<file path="src/rtl/dpic_mem_master.sv">
// rtl/dpic_mem_master.sv - single-outstanding load/store initiator for the DPI-C memory port
module dpic_mem_master #(
    parameter int LATENCY = 0
) (
    input  logic        clock,
    input  logic        reset,
    input  logic        req_valid,
    output logic        req_ready,
    input  logic        req_wen,
    input  logic [63:0] req_addr,
    input  logic [1:0]  req_size,
    input  logic        req_signed,
    input  logic [63:0] req_wdata,
    output logic        resp_valid,
    input  logic        resp_ready,
    output logic [63:0] resp_rdata,
    output logic        resp_err,
    output logic        mem_rd_en,
    output logic [63:0] mem_rd_addr,
    input  logic [63:0] mem_rd_data,
    output logic        mem_we_en,
    output logic [63:0] mem_we_addr,
    output logic [63:0] mem_we_data,
    output logic [7:0]  mem_we_mask
);
    typedef enum logic [1:0] {IDLE, ACCESS, WAIT, RESP} state_t;

    // Width never drops to zero so LATENCY = 0 still elaborates.
    localparam int CW = (LATENCY > 0) ? $clog2(LATENCY + 1) : 1;

    state_t        state;
    state_t        state_next;
    logic [CW-1:0] cnt;
    logic          wen_q;
    logic [1:0]    size_q;
    logic          signed_q;
    logic [63:0]   rdata_q;
    logic          err_q;
    logic          accept;
    logic          misaligned;

    function automatic logic [63:0] size_bits(input logic [1:0] size);
        case (size)
            2'd0:    size_bits = 64'h0000_0000_0000_00FF;
            2'd1:    size_bits = 64'h0000_0000_0000_FFFF;
            2'd2:    size_bits = 64'h0000_0000_FFFF_FFFF;
            default: size_bits = 64'hFFFF_FFFF_FFFF_FFFF;
        endcase
    endfunction

    function automatic logic [7:0] size_mask(input logic [1:0] size);
        case (size)
            2'd0:    size_mask = 8'h01;
            2'd1:    size_mask = 8'h03;
            2'd2:    size_mask = 8'h0F;
            default: size_mask = 8'hFF;
        endcase
    endfunction

    function automatic logic [63:0] extend(input logic [63:0] d, input logic [1:0] size,
                                           input logic sgn);
        case (size)
            2'd0:    extend = {{56{sgn & d[7]}},  d[7:0]};
            2'd1:    extend = {{48{sgn & d[15]}}, d[15:0]};
            2'd2:    extend = {{32{sgn & d[31]}}, d[31:0]};
            default: extend = d;
        endcase
    endfunction

    always_comb begin
        misaligned = 1'b0;
        case (req_size)
            2'd0:    misaligned = 1'b0;
            2'd1:    misaligned = req_addr[0];
            2'd2:    misaligned = |req_addr[1:0];
            default: misaligned = |req_addr[2:0];
        endcase
    end

    assign accept     = req_valid && (state == IDLE);
    assign req_ready  = (state == IDLE);
    assign resp_valid = (state == RESP);
    assign resp_rdata = rdata_q;
    assign resp_err   = err_q;

    always_ff @(posedge clock or negedge reset) begin
        if (!reset) begin
            state <= IDLE;
        end else begin
            state <= state_next;
        end
    end

    always_comb begin
        state_next = state;
        case (state)
            IDLE:    if (accept) state_next = misaligned ? RESP : ACCESS;
            ACCESS:  state_next = (LATENCY > 0) ? WAIT : RESP;
            WAIT:    if (cnt == '0) state_next = RESP;
            RESP:    if (resp_ready) state_next = IDLE;
            default: state_next = IDLE;
        endcase
    end

    // Strobes are loaded on acceptance so they are high exactly during ACCESS.
    always_ff @(posedge clock or negedge reset) begin
        if (!reset) begin
            mem_rd_en   <= 1'b0;
            mem_rd_addr <= '0;
            mem_we_en   <= 1'b0;
            mem_we_addr <= '0;
            mem_we_data <= '0;
            mem_we_mask <= '0;
            cnt         <= '0;
            wen_q       <= 1'b0;
            size_q      <= '0;
            signed_q    <= 1'b0;
            rdata_q     <= '0;
            err_q       <= 1'b0;
        end else begin
            mem_rd_en   <= 1'b0;
            mem_rd_addr <= '0;
            mem_we_en   <= 1'b0;
            mem_we_addr <= '0;
            mem_we_data <= '0;
            mem_we_mask <= '0;
            if (accept && !misaligned) begin
                if (req_wen) begin
                    mem_we_en   <= 1'b1;
                    mem_we_addr <= req_addr;
                    mem_we_data <= req_wdata & size_bits(req_size);
                    mem_we_mask <= size_mask(req_size);
                end else begin
                    mem_rd_en   <= 1'b1;
                    mem_rd_addr <= req_addr;
                end
            end
            if (accept) begin
                wen_q    <= req_wen;
                size_q   <= req_size;
                signed_q <= req_signed;
                rdata_q  <= '0;
                err_q    <= misaligned;
            end
            if (state == ACCESS && !wen_q) begin
                rdata_q <= extend(mem_rd_data, size_q, signed_q);
            end
            if (LATENCY > 0 && state == ACCESS) begin
                cnt <= CW'(LATENCY - 1);
            end else if (state == WAIT && cnt != '0) begin
                cnt <= cnt - CW'(1);
            end
        end
    end
endmodule

</file>
<file path="config.mk">
export PLATFORM = ihp-sg13g2
export DESIGN_NAME = dpic_mem_master
export DESIGN_NICKNAME = d
export VERILOG_FILES = /design/src/rtl/dpic_mem_master.sv
export SDC_FILE = /design/constraint.sdc
export NUM_CORES = 1
export LEC_CHECK = 0
export BUFFER_PORTS_ARGS = -buffer_cell sg13g2_buf_2
export CORE_ASPECT_RATIO = 1.2
export CORE_MARGIN = 20
export CORE_UTILIZATION = 48
export DETAILED_ROUTE_END_ITERATION = 8
export PLACE_DENSITY_LB_ADDON = 0.2
export SLEW_MARGIN = 10
export SYNTH_ARGS = -nofsm -noshare
export SYNTH_HDL_FRONTEND = slang
export SYNTH_SLANG_ARGS = --single-unit
</file>
<file path="constraint.sdc">
create_clock -name clock -period 1.2 [get_ports clock]
set_input_delay 0 -clock clock [delete_from_list [all_inputs] [get_ports clock]]
set_output_delay 0 -clock clock [all_outputs]
set_load 0.02 [all_outputs]
</file>
Word level (Yosys, flattened, before mapping)
Cells that the tools add are included.

Flip-flop bits (word level): 274. Memory bits (writable): 0. Bits in latches: 0. Bits in read-only memories: 0. Output and inout bits: 269. Memories kept: 0. Bits of input ports: 200. Logic and storage cells: 66.

Order comparisons: 0. Bitwise logic cells: 4. Divide/modulo/power cells: 0. Reductions and logical operators: 13. Shift operators: 0. Muxes and demuxes: 25. $mul: 0. $add $sub $neg: 1. Eq/ne operators: 10.

Operators by type and width (number): 64-bit 2-to-1 mux (10); 64-bit one-hot mux with 3 select lines (2); 64-bit bitwise AND (1); 8-bit one-hot mux with 3 select lines (1); 8-bit 2-to-1 mux (2); 2-bit equality test, second input constant (4); 2-bit 2-to-1 mux (4); 2-bit one-hot mux with 4 select lines (1); 2-bit by 1-bit equality test with 1-bit output, second input constant (3); 2-bit zero test (3); 1-bit logical AND (4); 1-bit 2-to-1 mux (4); 2-bit by 1-bit inequality test with 1-bit output, second input constant (2); 1-bit bitwise AND (3); 1-bit one-hot mux with 3 select lines (1); 3-bit AND reduction (1); 3-bit OR reduction (1); 1-bit zero test (2); 2-bit inequality test, second input constant (1); 2-bit nonzero test (1); 2-bit OR reduction (1); 1-bit subtractor, second input constant (1).

Longest topological paths before layout
Gate-level depths: netlist of run 1.

Word-level depth: 8. Mapped depth: 8.

Worst setup path after synthesis of run 1
No wires, ideal clock.

Path kind: flip-flop to flip-flop. From: register state[1]. To: register mem_we_data[34]. Stages on the path, launching flop included: 8. Setup time: 0.116 ns. Data arrival time: 1.056 ns. Path slack: 0.028 ns. Buffers on the path: 3. Period minus slack after synthesis: 1.172 ns. Path through: dfrbpq_1 -> buf_16 -> nor2_2 -> nand3_1 -> buf_4 -> nor3_2 -> buf_8 -> and2_1.

Longest elaborated chain between the ends: 4.

RTL lines: start, declared (line 31) `state_t state;`; start signal, assigned (line 90) `state <= state_next;`; 2-bit zero test; net req_ready (line 8) `output logic req_ready,`; 1-bit logical AND (line 80) `assign accept = req_valid && (state == IDLE);`; 1-bit logical AND (line 127) `if (accept && !misaligned) begin`; 64-bit 2-to-1 mux (line 127); end signal, assigned (line 131) `mem_we_data <= req_wdata & size_bits(req_size);`; end, declared (line 23) `output logic [63:0] mem_we_data,`.

The timed path passes the listed nets, and every way through them passes these cells. A chain may end at the register's enable or synchronous reset.

Worst setup path after layout of run 1
From: input req_addr[1]. To: register mem_we_data[55].

Longest elaborated chain between the ends: 5. Elaborated cells on any way between the ends: 6. Those cells by class: 2 x mux; 4 x reduce/logical.

RTL lines: start, declared (line 10) `input logic [63:0] req_addr,`; 3-bit OR reduction / 2-bit OR reduction (equally long branches) (line 76, 75); 1-bit one-hot mux with 3 select lines (*) (line 72) `case (req_size)`; 1-bit zero test (*) (line 127); 1-bit logical AND (*) (line 127); 64-bit 2-to-1 mux (*) (line 127).

Mark *: on every way between the ends. The rest lies on a longest branch, timed or not.

==> metrics.cfg, run 1 <==
[power]
p_per_area_nw_per_um2=961.5
p_leak_nw=795.6
ir_worst_vdd_mv=15.61

[sta]
fin_skew_ns=0.009149
worst_pin_slew_ns=0.3407
report.final.slew_viol_count=0
slew_headroom=0.8641
fin_crit_ns=1.135
drv_fanout=0
hold_violations=0
fmax_mhz=881.1
rsz0062_at_grt=true
post-route-period-util=0.9458
finalSetupTns_ns=0
fin_hold_ws_ns=0.1203
setup_viol=0

[detailed_routing]
wl_per_cell_um=35.90
drc=0
dr_wl_metal4_um=2428
vias=8972
wirelength_um=55720
postRouteAntennaNets=0
vias_per_cell=5.781
drt_iter0_drc=622
highest_layer=Metal5
drt_pre_antenna_iters=5
wl_metal3_um=23300
metal2_length_um=29970

[yosys]
postSynthAreaPerCell_um2=23.33
yosysMostFrequentCell=dfrbpq_1
syn_area_um2=17590
synthFlopType=dfrbpq_1
synthTopCellsByCount=dfrbpq_1, and2_1, nand2_1
yosys_warnings=1
synth_top_area_frac=0.7492
ys_seq_area_frac=0.7492
yosysUniqueCellTypes=21
yosysTopAreaCell=dfrbpq_1
postSynthCellCount=754
ys_ff_latch=269
synth_nets=954
synth_area_leaders=dfrbpq_1, and2_1, a21oi_1, nand2_1, a22oi_1

[critical_path]
startpoint_type=primary input
crit_path_max_fanout=7
required_ns=1.38
path_cells=dlygate4sd3_1 > buf_2 > o21ai_1 > o21ai_1 > buf_2 > nor3_2 > buf_8 > buf_1 > and2_1
cp-end-kind=flop
critPathKind=in -> reg
arrival_ns=1.31
critPathMaxStageDelay_ns=0.37
slowest_stage=dlygate4sd3_1

[floorplan]
tap_cells=0
core_area_um2=35570
die_area_um2=53630
dieWidth_um=214.8
ioPinCount=469
rows=54
start_util=0.4946
die_h_um=249.7

[cts]
clk_latency_ns=0.30
numCtsBuffers=43
cts_tree=built
clock_sinks=269
cts_max_path_buffers=3
clk_pin_slew_ns=0.03
clockRootBuffer=buf_8
htree_levels=3

[final_layout]
fin_nets=1747
fin_cells=1552
final_util=0.7839
regArea_um2=13180
area_delta_synth_final_pct=58.49
drive_gt1_frac=0.3724
fillCellCount=1209
antenna_cells=0
multi_input_area_um2=3761

[grt]
antenna_found_initial=0
overflow=0
grt_first_pass_wirelength_um=77300
grt_pass1_vias=9126
track_usage=0.1313
grt_max_degree=9

[flow_run]
cap_violations=0

[run_status]
status=finished, final reports clean

[placed_design]
dp_cells=1301
place_congestion=0.6132
port_buffers=468
post-dp-hpwl_um=37260

[worst_hold_path]
hp-class=in -> async

[worst max-delay path, delay by kind of cell]
kind | cells | cell delay [ns]
simple gates | 2 | 0.25
compound gates | 2 | 0.21
buf+inv | 5 | 0.84
[per-stage QoR]
| step | worst slack [ns] | cell area, um2 | total power [mW] |
|---|---|---|---|
| final | 0.06504 | 27880 | 26.81 |
| after global routing | -0.01542 | 27880 | 27.56 |
| after CTS | 0.03095 | 27810 | 26.63 |
| after detailed placement | 0.07657 | 22520 | 18.24 |
| after global placement | 0.1184 | 22520 | 18.14 |
| after floorplan | 0.02798 | 17590 | 16.32 |
[path summary, 6_finish.rpt]
| kind | from | endpoint | slack [ns] | depth (start not counted) |
|---|---|---|---|---|
| worst max-delay path | req_addr[1] | mem_we_data[55]$_DFF_PN0_ | 0.07 | 9 |
| worst min register to register | cnt$_DFFE_PN0P_ | cnt$_DFFE_PN0P_ | 0.28 | 2 |
| worst min-delay path | reset | mem_rd_addr[47]$_DFF_PN0_ | 0.12 | 2 |
| max in group asynchronous | reset | mem_we_data[47]$_DFF_PN0_ | 0.63 | 4 |
| worst max register to register | state[1]$_DFFE_PN0P_ | mem_we_data[0]$_DFF_PN0_ | 0.09 | 7 |
| min in group clock | req_wdata[5] | mem_we_data[5]$_DFF_PN0_ | 0.23 | 3 |
[cell families (layout without fill, tap and decap cells)]
kind of cell           count (synthesis)  count (layout)  share of synthesized area
and+or+nand+nor                      275             275                     0.1366
DFF                                  269             269                     0.7492
AOI/OAI and AO/OA                    133             133                    0.07284
buffers and inverters                 73             871                    0.03724
muxes                                  4               4                   0.004126
[power by group]
group,switching (mW),total (mW),internal (mW)
clock network,2.67,8.10,5.43
logic,2.60,4.55,1.96
registers,0.413,14.2,13.7
total,5.68,26.8,21.1
[state kept, by name, summed over array words and instances (netlist names), 2 cells and up]
name and count:
mem_rd_addr 64, mem_we_addr 64, mem_we_data 64, mem_we_mask 4, resp_rdata 64, size_q 2
state 2
[per-layer routing]
metal,vias up,global-route usage
Metal4,6,0.007813
Metal3,305,0.1889
Metal2,4393,0.3458
Metal5,-,0
Metal1,4268,-
[final cells by class]
type / count / share of cell area
Multi-Input combinational cell: 412 / 0.1349
Clock buffer: 50 / 0.07354
Sequential cell: 269 / 0.4727
Inverter: 13 / 0.002538
Timing Repair Buffer: 808 / 0.3163
[cells in the final DEF (no fill, tap or decap), types with 13 or more instances in the layout]
cell and instances:
inv_1 13, and2_1 194, a21oi_1 63, buf_1 89, dfrbpq_1 269, a22oi_1 42, nand2_1 64, dlygate4sd3_1 198
buf_16 40, o21ai_1 28, buf_8 21, buf_2 500
[repair_timing]
action / CTS / global route
hold endpoints to repair: 262 / 0
setup endpoints to repair: 0 / 96
setup buffers: 0 / 3
gates resized for setup: 0 / 13
hold buffers: 198 / 0
Note: power is estimated with default switching activity, not from simulation.
==> run 2: changes to the inputs <==
Settings changed: PLACE_DENSITY_LB_ADDON 0.2 to 0.05.
==> metrics.cfg, run 2 (synthesis gave the netlist of run 1 again) <==
[critical_path]
cp-end-kind=flop  ; unchanged
reg2reg_from=state[0]$_DFFE_PN0P_  ; was state[1]$_DFFE_PN0P_
startpoint_type=flop  ; was primary input
reg2reg_to=mem_we_data[52]$_DFF_PN0_  ; was mem_we_data[0]$_DFF_PN0_
arrival_ns=1.33  ; was 1.31 ns
crit_path_max_fanout=8  ; was 7
critPathKind=reg -> reg  ; was in -> reg
ff2ff_setup_slack_ns=0.06  ; was 0.09 ns
reg2reg_depth=7  ; unchanged
required_ns=1.38  ; about the same

[cts]
cts_max_path_buffers=3  ; unchanged
clock_sinks=269  ; unchanged
clockRootBuffer=buf_8  ; unchanged
htree_levels=3  ; unchanged
clk_latency_ns=0.31  ; was 0.30 ns
clk_pin_slew_ns=0.03  ; about the same
cts_tree=built  ; unchanged
numCtsBuffers=43  ; unchanged

[worst_hold_path]
holdPathEnd=mem_we_data[20]$_DFF_PN0_
hp-class=in -> reg  ; was in -> async
hold_path_depth=4
hp-start=req_wen

[final_layout]
final_cell_mix=buf_2, dfrbpq_1, dlygate4sd3_1, and2_1, buf_1  ; unchanged
fin_cells=1554  ; was 1,552
drive_gt1_frac=0.3636  ; was 0.3724
area_delta_synth_final_pct=58.11  ; was 58.49%
antenna_cells=0  ; unchanged
fin_nets=1749  ; was 1,747
final_common_cell=buf_2  ; unchanged

[grt]
track_usage=0.1247  ; was 0.1313
grt_pass1_vias=9010  ; was 9,126
grt_max_degree=9  ; unchanged
antenna_found_initial=0  ; unchanged
overflow=0  ; unchanged
grt_first_pass_wirelength_um=74250  ; was 77,300 um

[sta]
setup_viol=0  ; unchanged
fin_crit_ns=1.145  ; was 1.135 ns
drv_fanout=0  ; unchanged
worst_pin_slew_ns=0.2898  ; was 0.3407 ns
slew_headroom=0.8844  ; was 0.8641
fin_skew_ns=0.007610  ; was 0.009149 ns
rsz0062_at_grt=false  ; was true
fmax_mhz=873.7  ; was 881.1 MHz
post-route-period-util=0.9538  ; was 0.9458
hold_violations=0  ; unchanged
report.final.slew_viol_count=0  ; unchanged
finalSetupTns_ns=0  ; unchanged

[floorplan]
dieWidth_um=214.8  ; unchanged
rows=54  ; unchanged
core_area_um2=35570  ; unchanged
ioPinCount=469  ; unchanged
die_h_um=249.7  ; unchanged
start_util=0.4946  ; unchanged
die_area_um2=53630  ; unchanged
tap_cells=0  ; unchanged

[detailed_routing]
drc=0  ; unchanged
drt_pre_antenna_iters=7  ; was 5
postRouteAntennaNets=0  ; unchanged
wirelength_um=52110  ; was 55,720 um
vias_per_cell=5.470  ; was 5.781
wl_per_cell_um=33.53  ; was 35.90 um
vias=8501  ; was 8,972
drt_iter0_drc=465  ; was 622

[placed_design]
place_congestion=0.6199  ; was 0.6132
dp_cells=1305  ; was 1,301
post-dp-hpwl_um=37220  ; was 37,260 um
port_buffers=468  ; unchanged

[power]
p_leak_nw=785.6  ; was 795.6 nW
p_per_area_nw_per_um2=960.1  ; was 961.5 nW/um2
ir_worst_vdd_mv=14.82  ; was 15.61 mV

[flow_run]
cap_violations=0  ; unchanged

[run_status]
status=finished, final reports clean  ; unchanged

-- run 2: changes by cell type in the layout (fill, tap and decap cells not counted) --
cell	previous run	this run
buf_1	89	105
buf_2	500	492
buf_4	10	7
buf_8	21	18
nand2_1	64	63
nand2_2	1	2
-- run 2: final cells by class --
type	count	area, um2
Sequential cell	269	13180
Timing Repair Buffer	810	8749
Clock buffer	50	2050
Fill cell	1253	7753
Inverter	13	70.76
Multi-Input combinational cell	412	3765
-- run 2: what timing repair did --
item                                    4_1_cts  5_1_grt
setup buffers                                 0        1
hold endpoints to repair                    261        0
hold buffers                                199        0
endpoints found under the setup margin        0      134
resized for setup                             0       13
-- run 2: worst max-delay path, stage by stage (launching register included) --
cell      delay (ns)
dfrbpq_1        0.18
nor2_2          0.12
nand3_1         0.13
buf_1           0.12
nor3_2          0.12
buf_8           0.11
buf_1           0.12
and2_1          0.13
-- run 2: worst max path at each step --
| stage | startpoint | endpoint | slack [ns] | cells past startpoint |
|---|---|---|---|---|
| final | state[0]$_DFFE_PN0P_ | mem_we_data[52]$_DFF_PN0_ | 0.06 | 7 |
| after global routing | state[0]$_DFFE_PN0P_ | mem_we_addr[41]$_DFF_PN0_ | 0.004 | 7 |
| after CTS | req_addr[1] | mem_we_data[63]$_DFF_PN0_ | 0.01 | 9 |
| after detailed placement | req_size[1] | mem_we_addr[16]$_DFF_PN0_ | 0.05 | 8 |
| after global placement | req_size[1] | mem_we_addr[24]$_DFF_PN0_ | 0.08 | 8 |
| after floorplan | state[1]$_DFFE_PN0P_ | mem_we_data[34]$_DFF_PN0_ | 0.03 | 7 |
-- run 2: per-stage QoR --
step                      hold WS, ns  power (mW)  utilization  cell area (um2)  setup slack, ns
after floorplan               0.07878       16.32            -            17590          0.02798
after global placement         0.1498       18.13       0.6322            22480          0.07872
after detailed placement       0.1510       18.19       0.6322            22480          0.04957
after CTS                    0.006644       26.62       0.7812            27780          0.01136
after global routing          0.02203       27.50       0.7820            27810         0.004218
final                         0.01812       26.70       0.7820            27810          0.05543
-- run 2: per-layer routing --
layer | vias to the layer above | wire [um] | global-route usage
Metal4 | 0 | 1182 | 0.001234
Metal1 | 4275 | - | -
Metal2 | 4063 | 26650 | 0.3086
Metal5 | - | 0 | 0
Metal3 | 163 | 24280 | 0.1999
-- run 2: report_power, final --
part	switching (mW)	internal, mW	total, mW
clock	2.65	5.43	8.09
sequential	0.398	13.7	14.1
combinational	2.57	1.91	4.48
total	5.62	21.1	26.7
==> run 3: changes to the inputs <==
Clock period 1.2 ns to 1.19 ns, I/O delays scaled along.
==> metrics.cfg, run 3 (synthesis gave the netlist of run 1 again) <==
[placed_design]
post-dp-hpwl_um=37360  ; was 37,220 um
port_buffers=468  ; unchanged
place_congestion=0.6162  ; was 0.6199

[cts]
cts_tree=built  ; unchanged
cts_max_path_buffers=3  ; unchanged
clk_pin_slew_ns=0.02  ; was 0.03 ns
clock_sinks=269  ; unchanged
clk_latency_ns=0.30  ; was 0.31 ns
numCtsBuffers=43  ; unchanged
htree_levels=3  ; unchanged
clockRootBuffer=buf_8  ; unchanged

[critical_path]
cp-end-kind=flop  ; unchanged
arrival_ns=1.32  ; was 1.33 ns
critPathMaxStageDelay_ns=0.37  ; was 0.18 ns
critPathKind=in -> reg  ; was reg -> reg
path_cells=dlygate4sd3_1 > buf_2 > a21oi_1 > o21ai_1 > buf_8 > nor3_2 > buf_8 > buf_2 > buf_2 > and2_1  ; was nor2_2 > nand3_1 > buf_1 > nor3_2 > buf_8 > buf_1 > and2_1
required_ns=1.37  ; was 1.38 ns
startpoint_type=primary input  ; was flop
ff2ff_setup_slack_ns=0.08  ; was 0.06 ns
crit_path_max_fanout=8  ; unchanged
cpMostUsedCell=buf_2  ; was buf_1
critPathTopFamily=buffers and inverters  ; was simple AND/OR/NAND/NOR gates
slowest_stage=dlygate4sd3_1  ; was dfrbpq_1
cp_num_buf_inv=6  ; was 3

[sta]
post-route-period-util=0.9574
setup_viol=0  ; unchanged
fin_crit_ns=1.139
drv_fanout=0  ; unchanged
worst_pin_slew_ns=0.2972  ; was 0.2898 ns
fin_skew_ns=0.005630  ; was 0.007610 ns
fmax_mhz=877.7
report.final.slew_viol_count=0  ; unchanged
hold_violations=0  ; unchanged
slew_headroom=0.8815  ; was 0.8844
fin_hold_ws_ns=0.01175  ; was 0.01812 ns

[grt]
grt_pass1_vias=9056  ; was 9,010
antenna_found_initial=0  ; unchanged
track_usage=0.1264  ; was 0.1247
overflow=0  ; unchanged
grt_first_pass_wirelength_um=74730  ; was 74,250 um
grt_max_degree=9  ; unchanged

[final_layout]
fin_nets=1753  ; was 1,749
area_delta_synth_final_pct=58.32  ; was 58.11%
final_cell_mix=buf_2, dfrbpq_1, dlygate4sd3_1, and2_1, buf_1  ; unchanged
drive_gt1_frac=0.3659  ; was 0.3636
final_common_cell=buf_2  ; unchanged
antenna_cells=0  ; unchanged

[floorplan]
die_h_um=249.7  ; unchanged
dieWidth_um=214.8  ; unchanged
ioPinCount=469  ; unchanged
rows=54  ; unchanged
start_util=0.4946  ; unchanged
core_area_um2=35570  ; unchanged
die_area_um2=53630  ; unchanged
tap_cells=0  ; unchanged

[worst_hold_path]
hp-class=in -> reg  ; unchanged

[detailed_routing]
wirelength_um=52850  ; was 52,110 um
dr_wl_metal4_um=1537  ; was 1182 um
drt_iter0_drc=561  ; was 465
postRouteAntennaNets=0  ; unchanged
wl_per_cell_um=33.92  ; was 33.53 um
wl_metal3_um=24110  ; was 24,280 um
drt_pre_antenna_iters=4  ; was 7
vias_per_cell=5.512  ; was 5.470
vias=8588  ; was 8,501
metal2_length_um=27190  ; was 26,650 um
drc=0  ; unchanged

[flow_run]
cap_violations=0  ; unchanged

[power]
p_per_area_nw_per_um2=965.3  ; was 960.1 nW/um2
p_leak_nw=792.9  ; was 785.6 nW
ir_worst_vdd_mv=9.626  ; was 14.82 mV
p_total_mw=26.88  ; was 26.70 mW

[run_status]
status=finished, final reports clean  ; unchanged

run 3: cell count changes in the layout (fill, tap and decap cells not counted), sizes merged:
cell	delta
buf	+5
dlygate4sd3	-1
run 3: what timing repair did:
action,in CTS,in global routing
setup buffers,0,3
hold endpoints to repair,262,0
endpoints found under the setup margin,0,134
gates resized for setup,0,11
hold buffers,197,0
run 3: layer usage:
metal,part of all wire,up-vias,global-route usage
Metal5,0.00026,-,0
Metal4,0.029,4,0.002385
Metal3,0.46,206,0.1978
Metal2,0.51,4100,0.3176
Metal1,-,4278,-
run 3: final timing paths:
kind,endpoint,from,cells past startpoint
max in group asynchronous,mem_we_data[32]$_DFF_PN0_,reset,3
worst min-delay path,wen_q$_DFFE_PN0P_,req_wen,4
worst min register to register,cnt$_DFFE_PN0P_,cnt$_DFFE_PN0P_,2
min in group asynchronous,resp_rdata[52]$_DFFE_PN0P_,reset,2
worst max register to register,resp_rdata[47]$_DFFE_PN0P_,size_q[1]$_DFFE_PN0P_,5
worst max-delay path,mem_rd_addr[11]$_DFF_PN0_,req_addr[2],10
run 3: worst register-to-register path, stage delays in order, from the launching register on:
cell and delay, ns:
dfrbpq_1 0.24, mux2_1 0.19, o21ai_1 0.16, buf_8 0.13, buf_1 0.16, a22oi_1 0.10
run 3: final cells by class:
cell class                 instances  area [um2]
timing repair buffer             814        8785
fill                            1224        7717
multi-input combinational        412        3765
sequential                       269       13180
inverter                          13       70.76
clock buffer                      50        2050
run 3: power by group:
group | internal [mW] | switching [mW] | total [mW]
Sequential | 13.9 | 0.400 | 14.3
Combinational | 1.94 | 2.57 | 4.51
Clock | 5.48 | 2.64 | 8.12
Total | 21.3 | 5.61 | 26.9
run 3: per-stage QoR:
| stage | setup slack (ns) | area, um2 | setup TNS, ns | cells | util |
|---|---|---|---|---|---|
| 5_1_grt | -0.003948 | 27850 | -0.009733 | 1558 | 0.7830 |
| 3_5_place_dp | 0.03491 | 22490 | 0 | 1308 | 0.6324 |
| 6_report | 0.05072 | 27850 | 0 | 1558 | 0.7830 |
| 3_3_place_gp | 0.05770 | 22490 | 0 | 1308 | 0.6324 |
| 4_1_cts | 0.02887 | 27760 | 0 | 1555 | 0.7805 |
| 2_1_floorplan | 0.01798 | 17590 | 0 | 754 | - |
